<file path="src/rtl/tqvp_vga_capture_pkg.sv">
// Shared definitions for the VGA line grabber: FSM states, register map, pin and bit positions.
// The optional sync-polarity feature is selected with VGA_CAPTURE_SYNC_POL_EN.
package tqvp_vga_capture_pkg;

  typedef enum logic [2:0] {
    S_IDLE      = 3'd0,
    S_WAIT_VS   = 3'd1,
    S_WAIT_LINE = 3'd2,
    S_WAIT_HOFF = 3'd3,
    S_SAMPLE    = 3'd4
  } state_t;

  localparam logic [5:0] ADDR_CTRL = 6'h30;
  localparam logic [5:0] ADDR_LINE = 6'h34;
  localparam logic [5:0] ADDR_HOFF = 6'h38;
  localparam logic [5:0] ADDR_DIV  = 6'h3C;

  localparam int PIN_PIXEL = 0;
  localparam int PIN_HSYNC = 1;
  localparam int PIN_VSYNC = 2;

  localparam int CTRL_ARM     = 0;
  localparam int CTRL_ABORT   = 1;
  localparam int CTRL_IRQ_ACK = 2;
  localparam int CTRL_HPOL    = 4;
  localparam int CTRL_VPOL    = 5;

  localparam int STAT_BUSY    = 0;
  localparam int STAT_DONE    = 1;
  localparam int STAT_SHORT   = 2;
  localparam int STAT_CNT_LSB = 8;

endpackage

</file>
<file path="src/rtl/tqvp_rejunity_vga_capture_if.sv">
// TinyQV peripheral bus between the CPU (master) and the line grabber (slave).
// Part of the VGA capture slice; see the top file for the VGA_CAPTURE_SYNC_POL_EN option.
interface tqvp_rejunity_vga_capture_if;
  logic [5:0]  address;
  logic [31:0] data_in;
  logic [1:0]  data_write_n;
  logic [1:0]  data_read_n;
  logic [31:0] data_out;
  logic        data_ready;

  modport master (
    output address, data_in, data_write_n, data_read_n,
    input  data_out, data_ready
  );

  modport slave (
    input  address, data_in, data_write_n, data_read_n,
    output data_out, data_ready
  );
endinterface

</file>
<file path="src/rtl/vga_capture_edge.sv">
// Sync edge detector: normalises polarity to "active", then strobes leading/trailing edges
// one cycle wide against a delayed copy. Polarity input is driven by VGA_CAPTURE_SYNC_POL_EN logic in the top.
module vga_capture_edge (
  input  logic clk,
  input  logic rst,
  input  logic i_sig,
  input  logic i_pol,
  output logic o_lead,
  output logic o_trail
);

  logic w_active;
  logic r_active_d;

  assign w_active = i_pol ? i_sig : ~i_sig;

  always_ff @(posedge clk) begin
    if (rst) r_active_d <= 1'b0;
    else     r_active_d <= w_active;
  end

  assign o_lead  = w_active & ~r_active_d;
  assign o_trail = ~w_active & r_active_d;

endmodule

</file>
<file path="src/rtl/tqvp_rejunity_vga_capture.sv">
// VGA line grabber: captures PIXEL_COUNT mono samples from one scanline for the CPU to read.
// Define VGA_CAPTURE_SYNC_POL_EN to make hsync/vsync polarity programmable via CTRL b4/b5.
//
// state       | meaning
// S_IDLE      | not armed; buffer and status hold
// S_WAIT_VS   | armed, waiting for vsync trailing edge
// S_WAIT_LINE | counting hsync trailing edges up to LINE
// S_WAIT_HOFF | counting HOFF clocks into the target line
// S_SAMPLE    | storing one pixel every DIV+1 clocks
module tqvp_rejunity_vga_capture
  import tqvp_vga_capture_pkg::*;
#(
  parameter int PIXEL_COUNT = 320,
  parameter int LINE_W      = 10,
  parameter int HOFF_W      = 11,
  parameter int DIV_W       = 4
) (
  input  logic                          clk,
  input  logic                          rst,
  input  logic [7:0]                    ui_in,
  output logic [7:0]                    uo_out,
  tqvp_rejunity_vga_capture_if.slave    bus,
  output logic                          user_interrupt
);

  localparam int IDX_W  = $clog2(PIXEL_COUNT + 1);
  localparam int NWORDS = PIXEL_COUNT / 32;

  state_t r_state, w_state_nxt;
  logic [LINE_W-1:0] r_line_cnt, w_line_nxt, r_cfg_line;
  logic [HOFF_W-1:0] r_hoff_cnt, w_hoff_nxt, r_cfg_hoff;
  logic [DIV_W-1:0]  r_div_cnt,  w_div_nxt,  r_cfg_div;
  logic [IDX_W-1:0]  r_idx, w_idx_nxt;
  logic r_done, w_done_nxt, r_short, w_short_nxt, r_irq, w_irq_nxt;
  logic w_sample_en;
  logic [PIXEL_COUNT-1:0] r_buf;

  logic w_wr, w_wr_ctrl, w_arm, w_abort, w_ack;
  logic w_hpol, w_vpol;
  logic w_hs_lead, w_hs_trail, w_vs_lead, w_vs_trail;
  logic [31:0] w_status, w_rdata;
  logic w_unused_ok;

  assign w_wr      = (bus.data_write_n != 2'b11);
  assign w_wr_ctrl = w_wr && (bus.address[5:2] == ADDR_CTRL[5:2]);
  assign w_abort   = w_wr_ctrl & bus.data_in[CTRL_ABORT];
  assign w_arm     = w_wr_ctrl & bus.data_in[CTRL_ARM] & ~bus.data_in[CTRL_ABORT];
  assign w_ack     = w_wr_ctrl & bus.data_in[CTRL_IRQ_ACK];

`ifdef VGA_CAPTURE_SYNC_POL_EN
  logic r_hpol, r_vpol;
  always_ff @(posedge clk) begin
    if (rst) begin
      r_hpol <= 1'b0;
      r_vpol <= 1'b0;
    end else if (w_wr_ctrl) begin
      r_hpol <= bus.data_in[CTRL_HPOL];
      r_vpol <= bus.data_in[CTRL_VPOL];
    end
  end
  assign w_hpol = r_hpol;
  assign w_vpol = r_vpol;
`else
  assign w_hpol = 1'b0;
  assign w_vpol = 1'b0;
`endif

  vga_capture_edge u_hs_edge (
    .clk     (clk),
    .rst     (rst),
    .i_sig   (ui_in[PIN_HSYNC]),
    .i_pol   (w_hpol),
    .o_lead  (w_hs_lead),
    .o_trail (w_hs_trail)
  );

  vga_capture_edge u_vs_edge (
    .clk     (clk),
    .rst     (rst),
    .i_sig   (ui_in[PIN_VSYNC]),
    .i_pol   (w_vpol),
    .o_lead  (w_vs_lead),
    .o_trail (w_vs_trail)
  );

  always_ff @(posedge clk) begin
    if (rst) begin
      r_state    <= S_IDLE;
      r_line_cnt <= '0;
      r_hoff_cnt <= '0;
      r_div_cnt  <= '0;
      r_idx      <= '0;
      r_done     <= 1'b0;
      r_short    <= 1'b0;
      r_irq      <= 1'b0;
    end else begin
      r_state    <= w_state_nxt;
      r_line_cnt <= w_line_nxt;
      r_hoff_cnt <= w_hoff_nxt;
      r_div_cnt  <= w_div_nxt;
      r_idx      <= w_idx_nxt;
      r_done     <= w_done_nxt;
      r_short    <= w_short_nxt;
      r_irq      <= w_irq_nxt;
    end
  end

  always_comb begin
    w_state_nxt = r_state;
    w_line_nxt  = r_line_cnt;
    w_hoff_nxt  = r_hoff_cnt;
    w_div_nxt   = r_div_cnt;
    w_idx_nxt   = r_idx;
    w_done_nxt  = r_done;
    w_short_nxt = r_short;
    w_irq_nxt   = w_ack ? 1'b0 : r_irq;
    w_sample_en = 1'b0;

    unique case (r_state)
      S_WAIT_VS: begin
        if (w_vs_trail) begin
          w_line_nxt  = '0;
          w_state_nxt = S_WAIT_LINE;
        end
      end
      S_WAIT_LINE: begin
        if (w_vs_trail) begin
          w_line_nxt = '0;
        end else if (w_hs_trail) begin
          if (r_line_cnt == r_cfg_line) begin
            w_hoff_nxt  = '0;
            w_state_nxt = S_WAIT_HOFF;
          end else if (r_line_cnt != '1) begin
            w_line_nxt = r_line_cnt + 1'b1;
          end
        end
      end
      S_WAIT_HOFF: begin
        if (r_hoff_cnt == r_cfg_hoff) begin
          w_idx_nxt   = '0;
          w_div_nxt   = '0;
          w_state_nxt = S_SAMPLE;
        end else begin
          w_hoff_nxt = r_hoff_cnt + 1'b1;
        end
      end
      S_SAMPLE: begin
        // A new line starting wins over a sample due in the same cycle.
        if (w_hs_lead) begin
          w_short_nxt = 1'b1;
          w_done_nxt  = 1'b1;
          w_irq_nxt   = 1'b1;
          w_state_nxt = S_IDLE;
        end else if (r_div_cnt == '0) begin
          w_sample_en = 1'b1;
          w_idx_nxt   = r_idx + 1'b1;
          w_div_nxt   = r_cfg_div;
          if (r_idx == IDX_W'(PIXEL_COUNT - 1)) begin
            w_done_nxt  = 1'b1;
            w_irq_nxt   = 1'b1;
            w_state_nxt = S_IDLE;
          end
        end else begin
          w_div_nxt = r_div_cnt - 1'b1;
        end
      end
      default: ;
    endcase

    if (w_abort) begin
      w_state_nxt = S_IDLE;
      w_done_nxt  = r_done;
      w_short_nxt = r_short;
      w_irq_nxt   = w_ack ? 1'b0 : r_irq;
      w_idx_nxt   = r_idx;
      w_sample_en = 1'b0;
    end else if (w_arm) begin
      w_state_nxt = S_WAIT_VS;
      w_done_nxt  = 1'b0;
      w_short_nxt = 1'b0;
      w_irq_nxt   = 1'b0;
    end
  end

  always_ff @(posedge clk) begin
    if (rst) begin
      r_cfg_line <= '0;
      r_cfg_hoff <= '0;
      r_cfg_div  <= '0;
    end else if (w_wr) begin
      if (bus.address[5:2] == ADDR_LINE[5:2]) r_cfg_line <= bus.data_in[LINE_W-1:0];
      if (bus.address[5:2] == ADDR_HOFF[5:2]) r_cfg_hoff <= bus.data_in[HOFF_W-1:0];
      if (bus.address[5:2] == ADDR_DIV[5:2])  r_cfg_div  <= bus.data_in[DIV_W-1:0];
    end
  end

  // Capture buffer is deliberately not reset.
  always_ff @(posedge clk) begin
    if (w_sample_en && !rst) r_buf[r_idx] <= ui_in[PIN_PIXEL];
  end

  always_comb begin
    w_status = '0;
    w_status[STAT_BUSY]  = (r_state != S_IDLE);
    w_status[STAT_DONE]  = r_done;
    w_status[STAT_SHORT] = r_short;
    w_status[CTRL_HPOL]  = w_hpol;
    w_status[CTRL_VPOL]  = w_vpol;
    w_status[STAT_CNT_LSB +: 7] = 7'(r_idx >> 5);
  end

  always_comb begin
    w_rdata = '0;
    for (int w = 0; w < NWORDS; w++) begin
      if (bus.address[5:2] == 4'(w)) w_rdata = r_buf[w*32 +: 32];
    end
    if (bus.address[5:2] == ADDR_CTRL[5:2]) w_rdata = w_status;
    if (bus.address[5:2] == ADDR_LINE[5:2]) w_rdata = 32'(r_cfg_line);
    if (bus.address[5:2] == ADDR_HOFF[5:2]) w_rdata = 32'(r_cfg_hoff);
    if (bus.address[5:2] == ADDR_DIV[5:2])  w_rdata = 32'(r_cfg_div);
  end

  assign bus.data_out   = w_rdata;
  assign bus.data_ready = 1'b1;
  assign uo_out         = 8'h00;
  assign user_interrupt = r_irq;

  assign w_unused_ok = ^{ui_in[7:3], bus.data_read_n, bus.data_in[31:HOFF_W],
                         bus.address[1:0], w_hs_trail & 1'b0, w_vs_lead};

endmodule

</file>
<file path="src/flat_wrapper.sv">
// flat-port wrapper written by rule: the top's interface ports become plain ports
module tqvp_rejunity_vga_capture_flat import tqvp_vga_capture_pkg::*;
#(
  parameter int PIXEL_COUNT = 320,
  parameter int LINE_W      = 10,
  parameter int HOFF_W      = 11,
  parameter int DIV_W       = 4
)
  (clk, rst, ui_in, uo_out, user_interrupt, bus_address, bus_data_in, bus_data_write_n, bus_data_read_n, bus_data_out, bus_data_ready);
  tqvp_rejunity_vga_capture_if bus_i ();
  input  logic clk;
  input  logic rst;
  input  logic [7:0] ui_in;
  output logic [7:0] uo_out;
  output logic user_interrupt;
  input wire logic [$bits(bus_i.address)-1:0] bus_address;
  input wire logic [$bits(bus_i.data_in)-1:0] bus_data_in;
  input wire logic [$bits(bus_i.data_write_n)-1:0] bus_data_write_n;
  input wire logic [$bits(bus_i.data_read_n)-1:0] bus_data_read_n;
  output wire logic [$bits(bus_i.data_out)-1:0] bus_data_out;
  output wire logic [$bits(bus_i.data_ready)-1:0] bus_data_ready;
  assign bus_i.address = bus_address;
  assign bus_i.data_in = bus_data_in;
  assign bus_i.data_write_n = bus_data_write_n;
  assign bus_i.data_read_n = bus_data_read_n;
  assign bus_data_out = bus_i.data_out;
  assign bus_data_ready = bus_i.data_ready;
  tqvp_rejunity_vga_capture #(.PIXEL_COUNT(PIXEL_COUNT), .LINE_W(LINE_W), .HOFF_W(HOFF_W), .DIV_W(DIV_W)) u_core (.clk(clk), .rst(rst), .ui_in(ui_in), .uo_out(uo_out), .bus(bus_i), .user_interrupt(user_interrupt));
endmodule
</file>
<file path="config.mk">
export PLATFORM = asap7
export DESIGN_NAME = tqvp_rejunity_vga_capture_flat
export DESIGN_NICKNAME = d
export VERILOG_FILES = /design/src/rtl/tqvp_vga_capture_pkg.sv /design/src/rtl/tqvp_rejunity_vga_capture_if.sv /design/src/rtl/vga_capture_edge.sv /design/src/rtl/tqvp_rejunity_vga_capture.sv /design/src/flat_wrapper.sv
export SDC_FILE = /design/constraint.sdc
export NUM_CORES = 1
export LEC_CHECK = 0
export ABC_CLOCK_PERIOD_IN_PS = 1025
export BUFFER_PORTS_ARGS = -buffer_cell BUFx2_ASAP7_75t_R
export CORE_MARGIN = 1
export CORE_UTILIZATION = 65
export CORNER = TC
export DETAILED_ROUTE_END_ITERATION = 7
export GPL_TIMING_DRIVEN = 0
export PLACE_DENSITY = 0.91
export SYNTH_ARGS = -nofsm -noshare
export SYNTH_HDL_FRONTEND = slang
export SYNTH_SLANG_ARGS = --single-unit
</file>
<file path="constraint.sdc">
# times in ps, capacitances in fF
create_clock -name clk -period 1025 [get_ports clk]
set_clock_uncertainty 5 [all_clocks]
set_input_delay 102.5 -clock clk [delete_from_list [all_inputs] [get_ports clk]]
set_output_delay 102.5 -clock clk [all_outputs]
set_load 1 [all_outputs]
</file>
==> out/metrics.csv, run 1 <==
metric;value;unit
outcome;finished, final reports clean;
vias in the first global route;19790;
PostCTS Resize Cnt;0;
post-DP HPWL;5888;µm
H-tree depth;2;
Synth area leader;DFFHQNx1;
detailed-route wire length;8115;µm
final net count;2360;
IO Port Bufs;53;
slowest stage delay, CP;62;ps
post-route ant nets;0;
Placement Rows;78;
Synth Register Bits;387;
crit-path max FO;10;
CTS root buffer;BUFx4;
CTS clock-pin slew for the worst setup and hold paths;16;ps
via count;22500;
worst hold path class;in2reg;
# Max-Cap Violations;0;
share of layout cells above drive strength 1;40.67;%
Sink Count;387;
DP Area;300.8;µm²
Final setup viols;0;
die footprint;538.1;µm²
CTS tree;done;
dpl cells;2416;
Total Routing Usage GR;17.75;%
WL M4;1296;µm
overall die height;23.20;µm
Pwr Density;3110;nW/µm²
M3 wire len;4097;µm
Post CTS Setup Buffer Count;0;
Bufs on Longest Clock Path;3;
Setup Total Neg Slack;0;ps
Hold Slack;9.716;ps
Critical Path AT;441;ps
number of diodes;0;
wire per inst;3.250;µm
Worst Path Buf+Inv;5;
Hold Buf Count CTS;0;
Slew headroom;68.78;%
DR pass1 iterations;6;
M2 WL;2296;µm
fin. max-slew vios;0;
Max Freq;1.825;GHz
io pins;94;
drt initial violations;486;
RSZ-0062 raised after global routing;false;
final hold vios;0;
cells after synthesis;2200;
most common flop cell mapped by yosys;DFFHQNx1;
Final min period;548.1;ps
register area share after synthesis;38.64;%
Final Cycle Share;53.47;%
synthesized area;292.1;µm²
Netlist cell types;39;
Final Total Pwr;970.8;µW
area delta synth->final;6.889;%
Critical Path, Cell by Cell;BUFx2 -> BUFx2 -> INVx1 -> OR4x1 -> BUFx2 -> OA22x2 -> OA211x2 -> AO22x1 -> NAND2x1 -> BUFx2;
fin area;312.2;µm²
Setup crit end kind;output port;
LEAKAGE;285.2;nW
largest cells by area after synthesis;DFFHQNx1 39%, OAI21x1 13%, OR3x1 11%;
Starting Density;65.52;%
internal reg-to-reg setup slack;636;ps
Final Wtd Congestion;0.6657;
pin count of the biggest net entering global routing;13;
DIE WIDTH;23.20;µm
most frequent CP cell;BUFx2;
CORE AREA;445.8;µm²
mean area per synthesized cell;0.1328;µm²
Tightest Pin Transition;99.90;ps
CP startpoint kind;primary input;
Worst-Skew Late Latency;107;ps
global route total overflow;0;
DR vias/cell;9.011;
Worst EP required;918;ps
worst vdd ir;0.001721;V
final std cells w/o fill;2497;
Synth Warn #;1;
TritonCTS Buffers;46;
first-pass GRT wire length;11620;µm
Critical-path top delay cell;OR4x1;
CP delay by family, top;buffers and inverters;
async set-reset flop share out of synthesis;0;%
crit path kind;in2out;
DRC violations left;0;
share of the synthesized area in the top cell type;38.64;%
-- cell families after synthesis --
logic type,after synthesis,share of synthesized area [%]
xor+xnor,27,1.483
flops,387,38.64
other cells,2,0.02995
buf+inv,281,6.769
compound gates,604,25.82
simple gates,899,27.27
-- area by class of cell --
type,count,area [µm²]
Buffer,230,17.53
Multi-Input combinational cell,1530,159.4
Sequential cell,387,112.8
Fill cell,2075,133.6
Timing Repair Buffer,53,3.864
Tap cell,156,4.549
Inverter,51,2.245
Clock inverter,3,0.3062
Clock buffer,78,11.10
Tie cell,9,0.3937
-- per-stage QoR --
stage,utilization (%),worst slack [ps]
global route,70.03,473.4
floorplan,-,579.2
finish,70.03,476.9
global placement,67.47,491.7
detailed placement,67.47,488.1
CTS,70.03,486.8
-- cell usage after synthesis (4+ instances only) --
master    count
AO32x1        6
AND3x1       26
AOI21x1       7
OR3x1       360
AND2x2      338
AO22x1       21
OR2x2        17
XOR2x2        9
OR4x1        22
INVx1        50
AO31x2        4
NAND2x1      87
BUFx6f        6
OA222x2      56
OA21x2       22
BUFx2       202
OA22x2       51
BUFx3        22
AO21x1       31
AND5x1        5
AND4x1       25
OAI21x1     328
NOR2x1       16
OA211x2      68
XNOR2x2      18
DFFHQNx1    387
-- sequential cells by signal (all words and copies together), names as in the netlist --
| name | count |
|---|---|
| u_core.r_line_cnt | 10 |
| u_core.r_short | 1 |
| u_core.r_cfg_div | 4 |
| u_core.r_idx | 9 |
| u_core.r_div_cnt | 4 |
| u_core.u_hs_edge.r_active_d | 1 |
| u_core.r_buf | 320 |
| u_core.user_interrupt | 1 |
| u_core.u_vs_edge.r_active_d | 1 |
| u_core.r_cfg_hoff | 11 |
| u_core.r_hoff_cnt | 11 |
| u_core.r_done | 1 |
| u_core.r_cfg_line | 10 |
| u_core.r_state | 3 |
-- layout by cell type, fill, tap and decap left out, drive strengths merged, types with 4 or more instances in the layout --
cell type / instances
BUF: 361
XOR2: 9
INV: 54
DFFHQN: 387
AND3: 26
OA211: 68
TIELO: 8
AND2: 338
XNOR2: 18
AND5: 5
OA222: 56
OR2: 17
NAND2: 88
OA21: 22
OR3: 360
AO32: 6
OAI21: 328
AO22: 21
AOI21: 7
AND4: 25
AO31: 4
OR4: 22
AO21: 31
OA22: 51
NOR2: 16
-- path summary, 6_finish.rpt --
kind	start	endpoint	depth (start not counted)
hold reg to reg	u_core.r_buf[274]	u_core.r_buf[274]	2
setup reg to reg	u_core.r_div_cnt[0]	u_core.r_buf[282]	8
setup / recovery	bus_address[2]	bus_data_out[28]	10
hold / removal	ui_in[2]	u_core.u_vs_edge.r_active_d	2
-- power by group --
part | switching, mW | leakage (nW) | internal (mW)
registers | 0.0203 | 86.4 | 0.466
logic | 0.0568 | 184 | 0.0623
clock network | 0.166 | 14.8 | 0.199
total | 0.243 | 285 | 0.727
-- routing by layer --
layer  vias to the layer above  share of wire, %  global-route usage, %
M7                           -             0.025                      0
M6                           4              0.30                 0.5331
M5                          22               4.9                  5.650
M4                         321                16                  5.915
M3                        2172                50                  38.16
M2                       11990                28                  36.26
M1                        7994                 -                      -
No activity file was read; power rests on OpenSTA's default activity.
==> run 2: changes to the inputs <==
--- a/config.mk
+++ b/config.mk
@@ -5,14 +5,14 @@
 export SDC_FILE = /design/constraint.sdc
 export NUM_CORES = 1
 export LEC_CHECK = 0
-export ABC_CLOCK_PERIOD_IN_PS = 1025
+export ABC_CLOCK_PERIOD_IN_PS = 509
 export BUFFER_PORTS_ARGS = -buffer_cell BUFx2_ASAP7_75t_R
 export CORE_MARGIN = 1
-export CORE_UTILIZATION = 65
+export CORE_UTILIZATION = 62
 export CORNER = TC
 export DETAILED_ROUTE_END_ITERATION = 7
 export GPL_TIMING_DRIVEN = 0
-export PLACE_DENSITY = 0.91
+export PLACE_DENSITY = 0.88
 export SYNTH_ARGS = -nofsm -noshare
 export SYNTH_HDL_FRONTEND = slang
 export SYNTH_SLANG_ARGS = --single-unit
==> constraint.sdc (replaced) <==
# times in ps, capacitances in fF
create_clock -name clk -period 509 [get_ports clk]
set_clock_uncertainty 5 [all_clocks]
set_input_delay 50.9 -clock clk [delete_from_list [all_inputs] [get_ports clk]]
set_output_delay 50.9 -clock clk [all_outputs]
set_load 1 [all_outputs]
==> run 2 against run 1 <==
Against the previous run: sequential cell count unchanged; worst setup slack worse by 420 ps; first-iteration DRC count grew 26%; clock-buffer cell count shrank 45; hold slack worse by 9.4 ps; via count about the same; critical path depth stayed put; critical path type unchanged.
==> out/metrics.csv, run 2 (synthesized netlist as in run 1, its figures left out) <==
metric;value;unit;change
overall die height;23.70;µm;was 23.20 µm
Max Freq;2.234;GHz;
Worst-Skew Late Latency;94;ps;was 107 ps
H-tree depth;1;;was 2
Biggest register;u_core.r_buf;;unchanged
LEAKAGE;283.7;nW;was 285.2 nW
NetSw;474.1;µW;was 243.3 µW
CTS root buffer;BUFx8;;was BUFx4
outcome;finished, final reports clean;;unchanged
TritonCTS Buffers;21;;was 46
Setup Total Neg Slack;0;ps;unchanged
Total Routing Usage GR;16.86;%;was 17.75%
Hold Crit Start;bus_data_in[7];;was ui_in[2]
Comb power frac;13.1;%;was 12.3%
Sink Count;387;;unchanged
FF-to-FF path depth;8;;unchanged
Switching Fraction;25.64;%;was 25.06%
Final min period;447.7;ps;
CTS clock-pin slew for the worst setup and hold paths;18;ps;was 16 ps
detailed-route wire length;8107;µm;was 8115 µm
vias in the first global route;19540;;was 19790
CORE AREA;467.7;µm²;was 445.8 µm²
commonest cells after routing, fill and taps aside;387 x DFFHQNx1, 360 x OR3x1, 338 x AND2x2, 328 x OAI21x1, 278 x BUFx2;;was 387 x DFFHQNx1, 360 x OR3x1, 338 x AND2x2, 328 x OAI21x1, 275 x BUFx2
final hold vios;0;;unchanged
dpl cells;2420;;was 2416
most frequent CP cell;BUFx2;;unchanged
crit-path max FO;10;;unchanged
Setup crit end kind;output port;;unchanged
Final Wtd Congestion;0.6726;;was 0.6657
Bufs on Longest Clock Path;3;;unchanged
Starting Density;62.45;%;was 65.52%
wire per inst;3.274;µm;was 3.250 µm
global route total overflow;0;;unchanged
DR pass1 iterations;4;;was 6
crit path from;bus_address[2];;unchanged
drt initial violations;610;;was 486
worst vdd ir;0.006338;V;was 0.001721 V
# Max-Cap Violations;0;;unchanged
sequential power share;52.8;%;was 50.1%
Largest register FFs;320;;unchanged
DIE WIDTH;23.70;µm;was 23.20 µm
Critical Path AT;392;ps;was 441 ps
Final setup viols;0;;unchanged
Worst EP required;453;ps;was 918 ps
IO Port Bufs;53;;unchanged
final net count;2353;;was 2360
CTS tree;done;;unchanged
first-pass GRT wire length;11600;µm;was 11620 µm
io pins;94;;unchanged
crit path kind;in2out;;unchanged
Post CTS Setup Buffer Count;0;;unchanged
number of fill cells;2208;;was 2075
most common cell after layout, fill and taps aside;DFFHQNx1;;unchanged
post-route ant nets;0;;unchanged
CP startpoint kind;primary input;;unchanged
reg2reg start;u_core.r_div_cnt[0];;unchanged
worst hold path class;in2reg;;unchanged
RSZ-0062 raised after global routing;false;;unchanged
share of layout cells above drive strength 1;40.03;%;was 40.67%
biggest regs;u_core.r_buf: 320 flops, u_core.r_cfg_hoff: 11 flops, u_core.r_hoff_cnt: 11 flops;;unchanged
area delta synth->final;6.245;%;was 6.889%
Slew headroom;69.78;%;was 68.78%
Clock power frac;34.1;%;was 37.6%
DR vias/cell;9.079;;was 9.011
Critical Path, Cell by Cell;BUFx2 -> BUFx2 -> INVx1 -> OR4x1 -> BUFx2 -> OA22x2 -> OA211x2 -> AO22x1 -> NAND2x1 -> BUFx2;;unchanged
Critical-path top delay cell;OR4x1;;unchanged
Placement Rows;80;;was 78
hold path cells;3;;was 2
DRC violations left;0;;unchanged
Tightest Pin Transition;96.72;ps;was 99.90 ps
slowest stage delay, CP;64;ps;was 62 ps
number of diodes;0;;unchanged
pin count of the biggest net entering global routing;25;;was 13
die footprint;561.9;µm²;was 538.1 µm²
post-DP HPWL;5912;µm;was 5888 µm
Pwr Density;5959;nW/µm²;was 3110 nW/µm²
via count;22480;;was 22500
fin. max-slew vios;0;;unchanged
cell internal pwr;1.375;mW;was 727.3 µW
final std cells w/o fill;2476;;was 2497
Final Cycle Share;87.96;%;
[run 2: changes by cell type in the layout (fill, tap and decap cells not counted), sizes merged]
cell / change
BUF: -27
INV: +2
[run 2: through the flow]
step / util [%] / hold WS, ps / power [mW] / area, µm² / worst slack [ps]
floorplan: - / 43.31 / 1.188 / 292.4 / 166.4
global placement: 64.34 / 62.24 / 1.237 / 300.9 / 79.89
detailed placement: 64.34 / 61.52 / 1.242 / 300.9 / 74.61
CTS: 66.35 / 0.1025 / 1.841 / 310.3 / 74.59
global route: 66.35 / 0.1247 / 1.875 / 310.3 / 64.81
finish: 66.35 / 0.2838 / 1.849 / 310.3 / 61.28
[run 2: cell type report]
type | count | area, µm² | share of cell area (%)
plain buffers | 230 | 17.53 | 5.647
clock buffers | 33 | 7.655 | 2.467
clock inverters | 5 | 0.4374 | 0.1410
inverters | 51 | 2.245 | 0.7235
multi-input cells | 1530 | 159.4 | 51.36
flip-flops and latches | 387 | 112.8 | 36.37
well taps | 160 | 4.666 | 1.503
tie cells | 9 | 0.3937 | 0.1269
repair buffers | 71 | 5.176 | 1.668
[run 2: worst paths after layout]
| check | endpoint | slack, ps |
|---|---|---|
| worst max register to register | u_core.r_buf[157] | 117 |
| worst max-delay path | bus_data_out[28] | 61 |
| worst min-delay path | u_core.r_cfg_line[7] | 0.3 |
| worst min register to register | u_core.r_line_cnt[9] | 63 |
[run 2: timing repair]
item | 4_1_cts | 5_1_grt
endpoints found under the hold margin | 29 | 0
resized for setup | 0 | 0
hold buffers | 18 | 0
[run 2: routing by layer]
metal,vias up,track usage (%),routed length [µm]
M2,12100,35.27,2318
M7,-,0.2700,14
M5,20,4.518,369
M6,4,0.5612,38
M3,2094,36.48,4108
M1,7962,-,-
M4,299,5.040,1258
[run 2: worst max-delay path: cells and delay by family]
family / cells / cell delay, ps
AO/OA/AOI/OAI: 3 / 106
buffers and inverters: 5 / 146
AND/OR/NAND/NOR: 2 / 81
[run 2: power by group through the flow]
stage / registers, mW / logic (mW) / clock network, mW
after floorplan: 0.999 / 0.190 / 0
after global placement: 1.00 / 0.233 / 0
after detailed placement: 1.01 / 0.237 / 0
after CTS: 0.978 / 0.240 / 0.623
after global routing: 0.978 / 0.250 / 0.647
final: 0.977 / 0.243 / 0.630
==> run 3: changes to the inputs <==
--- a/config.mk
+++ b/config.mk
@@ -6,13 +6,14 @@
 export NUM_CORES = 1
 export LEC_CHECK = 0
 export ABC_CLOCK_PERIOD_IN_PS = 509
-export BUFFER_PORTS_ARGS = -buffer_cell BUFx2_ASAP7_75t_R
 export CORE_MARGIN = 1
-export CORE_UTILIZATION = 62
+export CORE_UTILIZATION = 64
 export CORNER = TC
 export DETAILED_ROUTE_END_ITERATION = 7
+export DONT_BUFFER_PORTS = 1
 export GPL_TIMING_DRIVEN = 0
-export PLACE_DENSITY = 0.88
+export PLACE_DENSITY = 0.82
+export SETUP_SLACK_MARGIN = 5.0
 export SYNTH_ARGS = -nofsm -noshare
 export SYNTH_HDL_FRONTEND = slang
 export SYNTH_SLANG_ARGS = --single-unit
==> run 3 against run 2 <==
Against the previous run: register-to-register slack hardly changed; sequential power about the same; wire length up 1.5%; largest cell class unchanged; largest power group unchanged.
==> out/metrics.csv, run 3 (synthesized netlist as in run 1, its figures left out) <==
metric;value;unit;change
number of diodes;0;;unchanged
M3 wire len;4170;µm;was 4108 µm
H-tree depth;1;;unchanged
DRC violations left;0;;unchanged
most frequent CP cell;BUFx2;;unchanged
Placement Rows;78;;was 80
final net count;2327;;was 2353
CP delay by family, top;compound AO/OA/AOI/OAI gates;;was buffers and inverters
WL M4;1249;µm;was 1258 µm
M2 WL;2473;µm;was 2318 µm
Hold Slack;0.1918;ps;was 0.2838 ps
outcome;finished, final reports clean;;unchanged
commonest cells after routing, fill and taps aside;387 x DFFHQNx1, 360 x OR3x1, 338 x AND2x2, 328 x OAI21x1, 253 x BUFx2;;was 387 x DFFHQNx1, 360 x OR3x1, 338 x AND2x2, 328 x OAI21x1, 278 x BUFx2
Setup crit end kind;output port;;unchanged
Biggest register;u_core.r_buf;;unchanged
via count;21950;;was 22480
global route total overflow;0;;unchanged
Starting Density;65.02;%;was 62.45%
TritonCTS Buffers;22;;was 21
Largest register FFs;320;;unchanged
DIE WIDTH;23.36;µm;was 23.70 µm
# Max-Cap Violations;0;;unchanged
Worst EP required;453;ps;about the same
DR vias/cell;8.986;;was 9.079
overall die height;23.36;µm;was 23.70 µm
die footprint;545.8;µm²;was 561.9 µm²
CP startpoint kind;primary input;;unchanged
io pins;94;;unchanged
Worst-Skew Late Latency;97;ps;was 94 ps
Bufs on Longest Clock Path;3;;unchanged
Final setup viols;0;;unchanged
Post CTS Setup Buffer Count;0;;unchanged
most common cell after layout, fill and taps aside;DFFHQNx1;;unchanged
Final min period;403.6;ps;was 447.7 ps
Setup Total Neg Slack;0;ps;unchanged
biggest regs;u_core.r_buf: 320 flops, u_core.r_cfg_hoff: 11 flops, u_core.r_hoff_cnt: 11 flops;;unchanged
multi-input logic area;159.4;µm²;unchanged
Sink Count;387;;unchanged
DR pass1 iterations;4;;unchanged
share of layout cells above drive strength 1;39.27;%;was 40.03%
Max Freq;2.478;GHz;was 2.234 GHz
final hold vios;0;;unchanged
crit-path max FO;10;;unchanged
Worst Path Buf+Inv;3;;was 5
Final Cycle Share;79.30;%;was 87.96%
PostCTS Resize Cnt;0;;unchanged
Critical Path, Cell by Cell;BUFx2 -> INVx1 -> OR4x1 -> BUFx2 -> OA22x2 -> OA211x2 -> AO22x1 -> NAND2x1;;was BUFx2 -> BUFx2 -> INVx1 -> OR4x1 -> BUFx2 -> OA22x2 -> OA211x2 -> AO22x1 -> NAND2x1 -> BUFx2
Reg area;112.8;µm²;unchanged
wire per inst;3.367;µm;was 3.274 µm
Critical-path top delay cell;OR4x1;;unchanged
Slew headroom;70.37;%;was 69.78%
CTS clock-pin slew for the worst setup and hold paths;20;ps;was 18 ps
detailed-route wire length;8226;µm;was 8107 µm
area delta synth->final;5.611;%;was 6.245%
Critical Path AT;348;ps;was 392 ps
Total Routing Usage GR;17.77;%;was 16.86%
Tightest Pin Transition;94.82;ps;was 96.72 ps
slowest stage delay, CP;62;ps;was 64 ps
fin. max-slew vios;0;;unchanged
pin count of the biggest net entering global routing;24;;was 25
Final Total Pwr;1.845;mW;was 1.849 mW
final std cells w/o fill;2443;;was 2476
CTS tree;done;;unchanged
vias in the first global route;18960;;was 19540
RSZ-0062 raised after global routing;false;;unchanged
Pwr Density;5981;nW/µm²;was 5959 nW/µm²
dpl cells;2363;;was 2420
worst vdd ir;0.005077;V;was 0.006338 V
LEAKAGE;282.5;nW;was 283.7 nW
post-route ant nets;0;;unchanged
worst hold path class;in2reg;;unchanged
number of fill cells;2230;;was 2208
Final Wtd Congestion;0.6461;;was 0.6726
CORE AREA;449.2;µm²;was 467.7 µm²
IO Port Bufs;0;;was 53
first-pass GRT wire length;11630;µm;was 11600 µm
post-DP HPWL;6040;µm;was 5912 µm
crit path kind;in2out;;unchanged
drt initial violations;561;;was 610
CTS root buffer;BUFx8;;unchanged
run 3: cell types whose count changed in the layout (fill, tap and decap cells not counted):
| cell | delta |
|---|---|
| INVx8 | -1 |
| BUFx4f | -2 |
| BUFx16f | +2 |
| BUFx10 | -2 |
| CKINVDCx6p67 | +1 |
| INVx5 | +1 |
| INVx3 | -3 |
| BUFx2 | -25 |
run 3: per-layer routing:
| metal | share of wire (%) | vias up | GRT usage, % |
|---|---|---|---|
| M7 | 0 | - | 0 |
| M2 | 30 | 11940 | 37.55 |
| M4 | 15 | 244 | 6.145 |
| M5 | 3.9 | 10 | 4.358 |
| M6 | 0.12 | 0 | 0 |
| M3 | 51 | 1851 | 38.28 |
| M1 | - | 7907 | - |
run 3: worst reg2reg max path: stages (launching register included):
cell,delay (ps)
DFFHQNx1,72
AND4x1,51
INVx2,15
OR4x1,45
BUFx2,40
OR3x1,52
BUFx2,50
OAI21x1,20
AND2x2,22
run 3: cell type report:
| type | instances | area share [%] |
|---|---|---|
| Timing Repair Buffer | 44 | 1.040 |
| Tie cell | 9 | 0.1276 |
| Sequential cell | 387 | 36.58 |
| Tap cell | 156 | 1.475 |
| Buffer | 230 | 5.681 |
| Multi-Input combinational cell | 1530 | 51.67 |
| Inverter | 51 | 0.7279 |
| Clock buffer | 33 | 2.529 |
| Clock inverter | 3 | 0.1702 |
run 3: timing repair:
item	CTS	global route
hold endpoints to repair	40	0
hold buffers	44	0
endpoints found under the setup margin	0	0
run 3: power breakdown:
part           total (mW)  switching (mW)  internal, mW
Clock               0.639           0.321         0.317
Combinational       0.230           0.112         0.118
Sequential          0.976          0.0404         0.936
Total                1.85           0.473          1.37
run 3: path summary, 6_finish.rpt:
path                   startpoint                   end  slack [ps]  cells after the start
max                bus_address[2]      bus_data_out[28]         105                      8
min                bus_data_in[6]  u_core.r_cfg_hoff[6]         0.2                      3
max reg2reg   u_core.r_div_cnt[0]     u_core.r_buf[284]         115                      8
min reg2reg  u_core.r_line_cnt[9]  u_core.r_line_cnt[9]          62                      1
run 3: stage by stage:
stage	worst slack (ps)	cell area, µm²	utilization [%]
CTS	115.3	308.5	68.67
global route	106.6	308.5	68.67
floorplan	166.4	292.4	-
global placement	116.4	296.9	66.10
finish	105.4	308.5	68.67
detailed placement	115.4	296.9	66.10
